==> config.mk <==
export PLATFORM = ihp-sg13g2
export DESIGN_NAME = modmul_rr_arbiter
export DESIGN_NICKNAME = d
export VERILOG_FILES = /design/src/rtl/modmul_rr_arbiter_pkg.sv /design/src/rtl/modmul_rr_arbiter_rr_arb_core.sv /design/src/rtl/modmul_rr_arbiter.sv
export SDC_FILE = /design/constraint.sdc
export NUM_CORES = 1
export LEC_CHECK = 0
export ABC_AREA = 1
export BUFFER_PORTS_ARGS = -buffer_cell sg13g2_buf_4
export CAP_MARGIN = 10
export CORE_MARGIN = 17
export CORE_UTILIZATION = 47
export CTS_BUF_LIST = sg13g2_buf_2
export DETAILED_ROUTE_END_ITERATION = 10
export GPL_TIMING_DRIVEN = 0
export PLACE_DENSITY = 0.8
export SLEW_MARGIN = 30
export SYNTH_ARGS = -nofsm -noshare
export SYNTH_HDL_FRONTEND = slang
export SYNTH_HIERARCHICAL = 1
export SYNTH_SLANG_ARGS = --single-unit
==> constraint.sdc <==
create_clock -name i_clk -period 1.7 [get_ports i_clk]
set_clock_uncertainty 0.2 [all_clocks]
set_input_delay 0.085 -clock i_clk [delete_from_list [all_inputs] [get_ports i_clk]]
set_output_delay 0.085 -clock i_clk [all_outputs]
set_load 0.01 [all_outputs]
==> src/rtl/modmul_rr_arbiter_pkg.sv <==
// -----------------------------------------------------------------------------
// modmul_rr_arbiter_pkg
// Shared constants and types for the modular-multiplier round-robin arbiter.
//   MODMUL_P         : modulus of the attached multiplier
//   MUL_LATENCY_DEF  : default start-to-done latency of the multiplier
//   tag_t            : tag-pipe entry {valid, id}; id sized for up to 8 requesters
// -----------------------------------------------------------------------------
package modmul_rr_arbiter_pkg;

    localparam logic [31:0] MODMUL_P        = 32'hEC940E71;
    localparam int unsigned MUL_LATENCY_DEF = 16;
    localparam int unsigned TAG_ID_W        = 3;

    typedef struct packed {
        logic                valid;
        logic [TAG_ID_W-1:0] id;
    } tag_t;

endpackage

==> src/rtl/modmul_rr_arbiter_rr_arb_core.sv <==
// -----------------------------------------------------------------------------
// modmul_rr_arbiter_rr_arb_core
// Round-robin priority select with its pointer register. The search starts at
// the pointer and wraps; the pointer moves past the winner on every grant.
// Ports:
//   i_clk, i_rst   : clock, synchronous active-high reset (forces grant low)
//   i_req          : per-requester request levels
//   o_gnt          : one-hot grant (combinational)
//   o_gnt_valid    : any grant this cycle
//   o_gnt_id       : index of the granted requester
// -----------------------------------------------------------------------------
module modmul_rr_arbiter_rr_arb_core #(
    parameter int unsigned N_REQ = 4,
    parameter int unsigned ID_W  = $clog2(N_REQ)
) (
    input  logic             i_clk,
    input  logic             i_rst,
    input  logic [N_REQ-1:0] i_req,
    output logic [N_REQ-1:0] o_gnt,
    output logic             o_gnt_valid,
    output logic [ID_W-1:0]  o_gnt_id
);

    logic [ID_W-1:0] r_ptr;
    logic [31:0]     w_idx;

    always_comb begin
        o_gnt       = '0;
        o_gnt_valid = 1'b0;
        o_gnt_id    = '0;
        w_idx       = '0;
        if (!i_rst) begin
            for (int unsigned i = 0; i < N_REQ; i++) begin
                w_idx = 32'(r_ptr) + i;
                if (w_idx >= N_REQ) begin
                    w_idx = w_idx - N_REQ;
                end
                if (!o_gnt_valid && i_req[ID_W'(w_idx)]) begin
                    o_gnt_valid = 1'b1;
                    o_gnt_id    = ID_W'(w_idx);
                end
            end
            if (o_gnt_valid) begin
                o_gnt[o_gnt_id] = 1'b1;
            end
        end
    end

    always_ff @(posedge i_clk) begin
        if (i_rst) begin
            r_ptr <= '0;
        end else if (o_gnt_valid) begin
            r_ptr <= (o_gnt_id == ID_W'(N_REQ - 1)) ? '0 : o_gnt_id + 1'b1;
        end
    end

endmodule

==> src/rtl/modmul_rr_arbiter.sv <==
// -----------------------------------------------------------------------------
// modmul_rr_arbiter
// Shares one pipelined modular multiplier among N_REQ requesters. A round-robin
// grant feeds a registered issue stage; a latency-matched tag pipe routes each
// multiplier result back to the requester that issued it.
// Ports:
//   i_clk, i_rst         : clock, synchronous active-high reset
//   i_req, i_x, i_y      : per-requester request level and packed operands
//   o_gnt                : one-hot grant (combinational)
//   o_mul_start/x/y      : issue to the multiplier
//   i_mul_o, i_mul_done  : multiplier result and done pulse
//   o_res, o_res_valid   : shared result bus and one-hot one-cycle strobe
//   o_err                : sticky tag/done mismatch flag
// Optional (macro MODMUL_ARB_PERF_EN):
//   o_gnt_cnt, o_busy_cnt, o_stall_cnt : saturating 16-bit performance counters
// -----------------------------------------------------------------------------
module modmul_rr_arbiter
    import modmul_rr_arbiter_pkg::*;
#(
    parameter int unsigned N_REQ       = 4,
    parameter int unsigned ID_W        = $clog2(N_REQ),
    parameter int unsigned MUL_LATENCY = MUL_LATENCY_DEF
) (
    input  logic                  i_clk,
    input  logic                  i_rst,
    input  logic [N_REQ-1:0]      i_req,
    input  logic [32*N_REQ-1:0]   i_x,
    input  logic [32*N_REQ-1:0]   i_y,
    output logic [N_REQ-1:0]      o_gnt,
    output logic                  o_mul_start,
    output logic [31:0]           o_mul_x,
    output logic [31:0]           o_mul_y,
    input  logic [31:0]           i_mul_o,
    input  logic                  i_mul_done,
    output logic [31:0]           o_res,
    output logic [N_REQ-1:0]      o_res_valid,
    output logic                  o_err
`ifdef MODMUL_ARB_PERF_EN
    ,
    output logic [16*N_REQ-1:0]   o_gnt_cnt,
    output logic [15:0]           o_busy_cnt,
    output logic [15:0]           o_stall_cnt
`endif
);

    localparam int unsigned FLUSH_W = $clog2(MUL_LATENCY + 1);

    logic [N_REQ-1:0] w_gnt;
    logic             w_gnt_valid;
    logic [ID_W-1:0]  w_gnt_id;
    logic [31:0]      w_sel_x;
    logic [31:0]      w_sel_y;
    tag_t             w_head;
    logic             w_flushing;

    logic             r_mul_start;
    logic [31:0]      r_mul_x;
    logic [31:0]      r_mul_y;
    logic [ID_W-1:0]  r_issue_id;
    tag_t             r_tag [MUL_LATENCY];
    logic [FLUSH_W-1:0] r_flush;
    logic [31:0]      r_res;
    logic [N_REQ-1:0] r_res_valid;
    logic             r_err;

    modmul_rr_arbiter_rr_arb_core #(
        .N_REQ (N_REQ),
        .ID_W  (ID_W)
    ) u_arb (
        .i_clk       (i_clk),
        .i_rst       (i_rst),
        .i_req       (i_req),
        .o_gnt       (w_gnt),
        .o_gnt_valid (w_gnt_valid),
        .o_gnt_id    (w_gnt_id)
    );

    assign o_gnt = w_gnt;

    // Operand mux driven by the one-hot grant.
    always_comb begin
        w_sel_x = '0;
        w_sel_y = '0;
        for (int k = 0; k < int'(N_REQ); k++) begin
            if (w_gnt[k]) begin
                w_sel_x = i_x[k*32 +: 32];
                w_sel_y = i_y[k*32 +: 32];
            end
        end
    end

    // Issue stage: operands hold their last value when nothing is granted.
    always_ff @(posedge i_clk) begin
        if (i_rst) begin
            r_mul_start <= 1'b0;
            r_mul_x     <= '0;
            r_mul_y     <= '0;
            r_issue_id  <= '0;
        end else begin
            r_mul_start <= w_gnt_valid;
            if (w_gnt_valid) begin
                r_mul_x    <= w_sel_x;
                r_mul_y    <= w_sel_y;
                r_issue_id <= w_gnt_id;
            end
        end
    end

    // Tag pipe: entry 0 captures the issue, head lines up with i_mul_done.
    always_ff @(posedge i_clk) begin
        if (i_rst) begin
            for (int i = 0; i < int'(MUL_LATENCY); i++) begin
                r_tag[i] <= '0;
            end
        end else begin
            r_tag[0] <= '{valid: r_mul_start, id: TAG_ID_W'(r_issue_id)};
            for (int i = 1; i < int'(MUL_LATENCY); i++) begin
                r_tag[i] <= r_tag[i-1];
            end
        end
    end

    assign w_head = r_tag[MUL_LATENCY-1];

    // The multiplier is not reset, so stale done pulses may still emerge for
    // MUL_LATENCY cycles after reset; they are ignored while this counts down.
    always_ff @(posedge i_clk) begin
        if (i_rst) begin
            r_flush <= FLUSH_W'(MUL_LATENCY);
        end else if (r_flush != '0) begin
            r_flush <= r_flush - 1'b1;
        end
    end

    assign w_flushing = (r_flush != '0);

    // Return stage and sticky mismatch flag.
    always_ff @(posedge i_clk) begin
        if (i_rst) begin
            r_res       <= '0;
            r_res_valid <= '0;
            r_err       <= 1'b0;
        end else begin
            r_res_valid <= '0;
            if (!w_flushing) begin
                if (w_head.valid && i_mul_done) begin
                    r_res       <= i_mul_o;
                    r_res_valid <= N_REQ'(1) << w_head.id;
                end
                if (w_head.valid ^ i_mul_done) begin
                    r_err <= 1'b1;
                end
            end
        end
    end

    assign o_mul_start = r_mul_start;
    assign o_mul_x     = r_mul_x;
    assign o_mul_y     = r_mul_y;
    assign o_res       = r_res;
    assign o_res_valid = r_res_valid;
    assign o_err       = r_err;

`ifdef MODMUL_ARB_PERF_EN
    logic [N_REQ-1:0][15:0] r_gnt_cnt;
    logic [15:0]            r_busy_cnt;
    logic [15:0]            r_stall_cnt;

    always_ff @(posedge i_clk) begin
        if (i_rst) begin
            r_gnt_cnt   <= '0;
            r_busy_cnt  <= '0;
            r_stall_cnt <= '0;
        end else begin
            for (int k = 0; k < int'(N_REQ); k++) begin
                if (w_gnt[k] && (r_gnt_cnt[k] != 16'hFFFF)) begin
                    r_gnt_cnt[k] <= r_gnt_cnt[k] + 16'd1;
                end
            end
            if (r_mul_start && (r_busy_cnt != 16'hFFFF)) begin
                r_busy_cnt <= r_busy_cnt + 16'd1;
            end
            if (|(i_req & ~w_gnt) && (r_stall_cnt != 16'hFFFF)) begin
                r_stall_cnt <= r_stall_cnt + 16'd1;
            end
        end
    end

    assign o_gnt_cnt   = r_gnt_cnt;
    assign o_busy_cnt  = r_busy_cnt;
    assign o_stall_cnt = r_stall_cnt;
`endif

endmodule
==> results.sh <==
export IMPL_final_common_cell="buf_4"
export IMPL_io_buffers=400
export IMPL_crit_path_end_kind="register"
export IMPL_cap_violations=0
export IMPL_coreArea_mm2=0.0347
export IMPL_fmax_mhz=398
export IMPL_via_per_inst=6.88
export IMPL_cts_root_buffer="buf_2"
export IMPL_path_buf_inv=8
export IMPL_p_per_area_mw_per_mm2=597
export IMPL_slew_limit_headroom=0.849
export IMPL_die_w_um=222
export IMPL_worstPathArrival_ps=2680
export IMPL_use_metal4=0.0926
export IMPL_holdPathEnd="u_arb/r_ptr[1]"
export IMPL_cts_max_level=5
export IMPL_holdCritStartpoint="i_req[2]"
export IMPL_initial_core_util=0.477
export IMPL_postPlaceCellArea_mm2=0.0244
export IMPL_synth_xor_area_frac=0.00351
export IMPL_ant_nets=0
export IMPL_grt_pass1_vias=13700
export IMPL_final_area_mm2=0.0338
export IMPL_setup_viol=74
export IMPL_clk_latency_ps=490
export IMPL_cts_buffer_depth=3
export IMPL_run_status="finished, violations left"
export IMPL_worstPathCellList="buf_16 -> buf_16 -> nand2_2 -> nand2_2 -> nor2_2 -> nand4_1 -> nand2_2 -> nor2_2 -> nand3_1 -> inv_2 -> buf_8 -> inv_8 -> buf_16 -> buf_8 -> buf_8 -> nand3_1 -> nand2_2 -> nand2_2 -> nand2_2 -> nand2_2 -> a21oi_2"
export IMPL_cp_start_kind="register"
export IMPL_cts_tree="done"
export IMPL_reg2reg_slack_ps=-810
export IMPL_synthMuxAreaShare=0
export IMPL_gr_total_overflow=0
export IMPL_synth_comb_area_leader="simple AND/OR/NAND/NOR gates"
export IMPL_hold_viol=0
export IMPL_vias=15600
export IMPL_firstDrtPassIters=5
export IMPL_cpMostUsedCell="nand2_2"
export IMPL_numCtsBuffers=49
export IMPL_setup_ws_ps=-814
export IMPL_drv_fanout=1
export IMPL_p_leak_nw=608
export IMPL_tap_cells=0
export IMPL_finalCritPeriodShare=1.48
export IMPL_final_core_util=0.975
export IMPL_metal2_usage=0.553
export IMPL_grt_use_total=0.220
export IMPL_drt_total_wl_mm=101
export IMPL_worstSetupPathType="reg2reg"
export IMPL_dp_cells=1853
export IMPL_synth_compound_area_share=0.138
export IMPL_grt_pass1_wl_mm=117
export IMPL_regToRegEndpoint="o_mul_y[22]"
export IMPL_reg2reg_depth=21
export IMPL_rows=49
export IMPL_min_path_type="in2reg"
export IMPL_remaining_drc_errors=0
export IMPL_grt_max_degree=17
export IMPL_clock_sinks=159
export IMPL_synth_seq_cells=159
export IMPL_synth_cell_area_mm2=0.0165
export IMPL_syn_inst=1208
export IMPL_whs_path_depth=8
export IMPL_avgRoutedWirePerCell_um=44.7
export IMPL_path_delay_family="simple AND/OR/NAND/NOR gates"
export IMPL_hpwl_mm=43.4
export IMPL_violations="fanout limit, setup timing"
export IMPL_finalNetCount=2564
export IMPL_rsz0062_at_grt="true"
export IMPL_yosysUniqueCellTypes=27
export IMPL_path_max_fanout=8
export IMPL_max_stage_delay_ps=240
export IMPL_drtIter0Drc=2570
export IMPL_yosys_warnings=4
export IMPL_fin_crit_ps=2510
export IMPL_cp_required_ps=1860
export IMPL_die_area_mm2=0.0491
export IMPL_antenna_cells=0
export IMPL_path_clk_slew_ps=90
export IMPL_antenna_found_initial=0
export IMPL_metal3_usage=0.274
export IMPL_tightestPinTransition_ps=379
export IMPL_syn_avg_cell_area_um2=13.7
export IMPL_num_io_pins=401
export IMPL_syn_to_final_growth_pct=104
export IMPL_final_cell_mix="411 x buf_4, 330 x nand2_2, 323 x dlygate4sd3_1"
export IMPL_gp_congestion=0.618
export IMPL_rr_startpoint="u_arb/r_ptr[0]"
export IMPL_grt_busiest_layer="Metal2"
export IMPL_die_h_um=222
export IMPL_yosysSeqAreaShare=0.471
export IMPL_slew_violations=0
export IMPL_ir_drop_mv=12.5
export IMPL_whs_ps=12.8
export IMPL_synthSimpleGateAreaFrac=0.307
export IMPL_layout_cells_non_filler=2269
export IMPL_drive_gt1_frac=0.458
export IMPL_critical_path_slowest_cell="dfrbpq_2"
## cell usage after synthesis
master	instances	area, µm²
buf_16	1	45.4
nor2_1	6	43.5
a21o_1	1	12.7
nor2b_1	50	454
or2_1	1	9.07
nor2_2	6	65.3
buf_2	16	145
inv_1	85	463
xnor2_1	2	29.0
nor3_1	5	45.4
buf_8	6	142
inv_4	1	10.9
dfrbpq_1	159	7790
buf_4	2	29.0
nand2b_2	1	14.5
nand3_1	70	635
inv_2	2	14.5
nor4_2	4	87.1
nor3_2	1	16.3
buf_1	65	472
nand4_1	2	21.8
xor2_1	2	29.0
a21oi_2	31	450
tiehi	2	14.5
a21oi_1	200	1810
nand2_2	39	425
nand2_1	448	3250
## metrics by stage
stage                     setup TNS [ps]  power [mW]  setup WS [ps]
after floorplan                    -70.9        9.69          -4.12
after global placement            -20910        11.8           -377
after detailed placement          -62670        12.3          -1090
after CTS                         -23350        16.7           -378
after global routing              -46740        20.5           -882
final                             -42100        20.2           -814
## final cells by class
cell class | count | area (µm²)
timing repair buffer | 853 | 13400
multi-input combinational | 869 | 8810
sequential | 159 | 7790
buffer | 90 | 1700
tie | 159 | 1150
fill | 328 | 876
inverter | 88 | 528
clock buffer | 50 | 454
clock inverter | 1 | 5.44
## registers in the layout, summed over array words and instances, names as in the netlist
register / cells
o_mul_start: 1
r_flush: 5
o_res: 32
o_mul_y: 32
o_err: 1
r_tag: 48
r_issue_id: 2
o_res_valid: 4
o_mul_x: 32
u_arb/r_ptr: 2
## repair_timing
item                       in CTS  in global routing
pin swaps                      77                 92
hold endpoints to repair      104                 16
resized for setup             365                232
setup buffers                  41                 20
setup endpoints to repair      94                104
hold buffers                  309                 16
## report_power, final
| part | internal [mW] | switching, mW | total, mW |
|---|---|---|---|
| clock network | 0.589 | 1.20 | 1.79 |
| logic | 5.84 | 6.35 | 12.2 |
| registers | 5.84 | 0.363 | 6.20 |
## how the worst max path moves through the flow
stage | start | end | slack (ps) | cells after the start
floorplan | u_arb/r_ptr[0] | o_mul_y[0] | -4 | 16
global placement | u_arb/r_ptr[0] | o_mul_x[11] | -380 | 18
detailed placement | u_arb/r_ptr[0] | o_mul_x[14] | -1090 | 20
CTS | u_arb/r_ptr[0] | o_mul_x[1] | -380 | 21
global route | u_arb/r_ptr[0] | o_mul_y[22] | -880 | 21
finish | u_arb/r_ptr[0] | o_mul_y[22] | -810 | 21
## cell families after synthesis
kind of cell | Yosys count
xor gates and xnor gates | 4
other | 2
and+or+nand+nor | 633
buffers and inverters | 178
AOI/OAI and AO/OA | 232
DFF | 159
## worst min-delay path: stages
cell and delay [ps]:
buf_4 80, inv_1 40, nand2_1 40, nand2_1 110
nand2_2 80, inv_1 80, nand4_1 70, nand3_1 90
## routing by layer
metal   wire, µm  share of wire
Metal2     40800           0.40
Metal5       649         0.0064
Metal4     24900           0.25
Metal3     35000           0.35
Note: power is estimated with default switching activity, not from simulation.
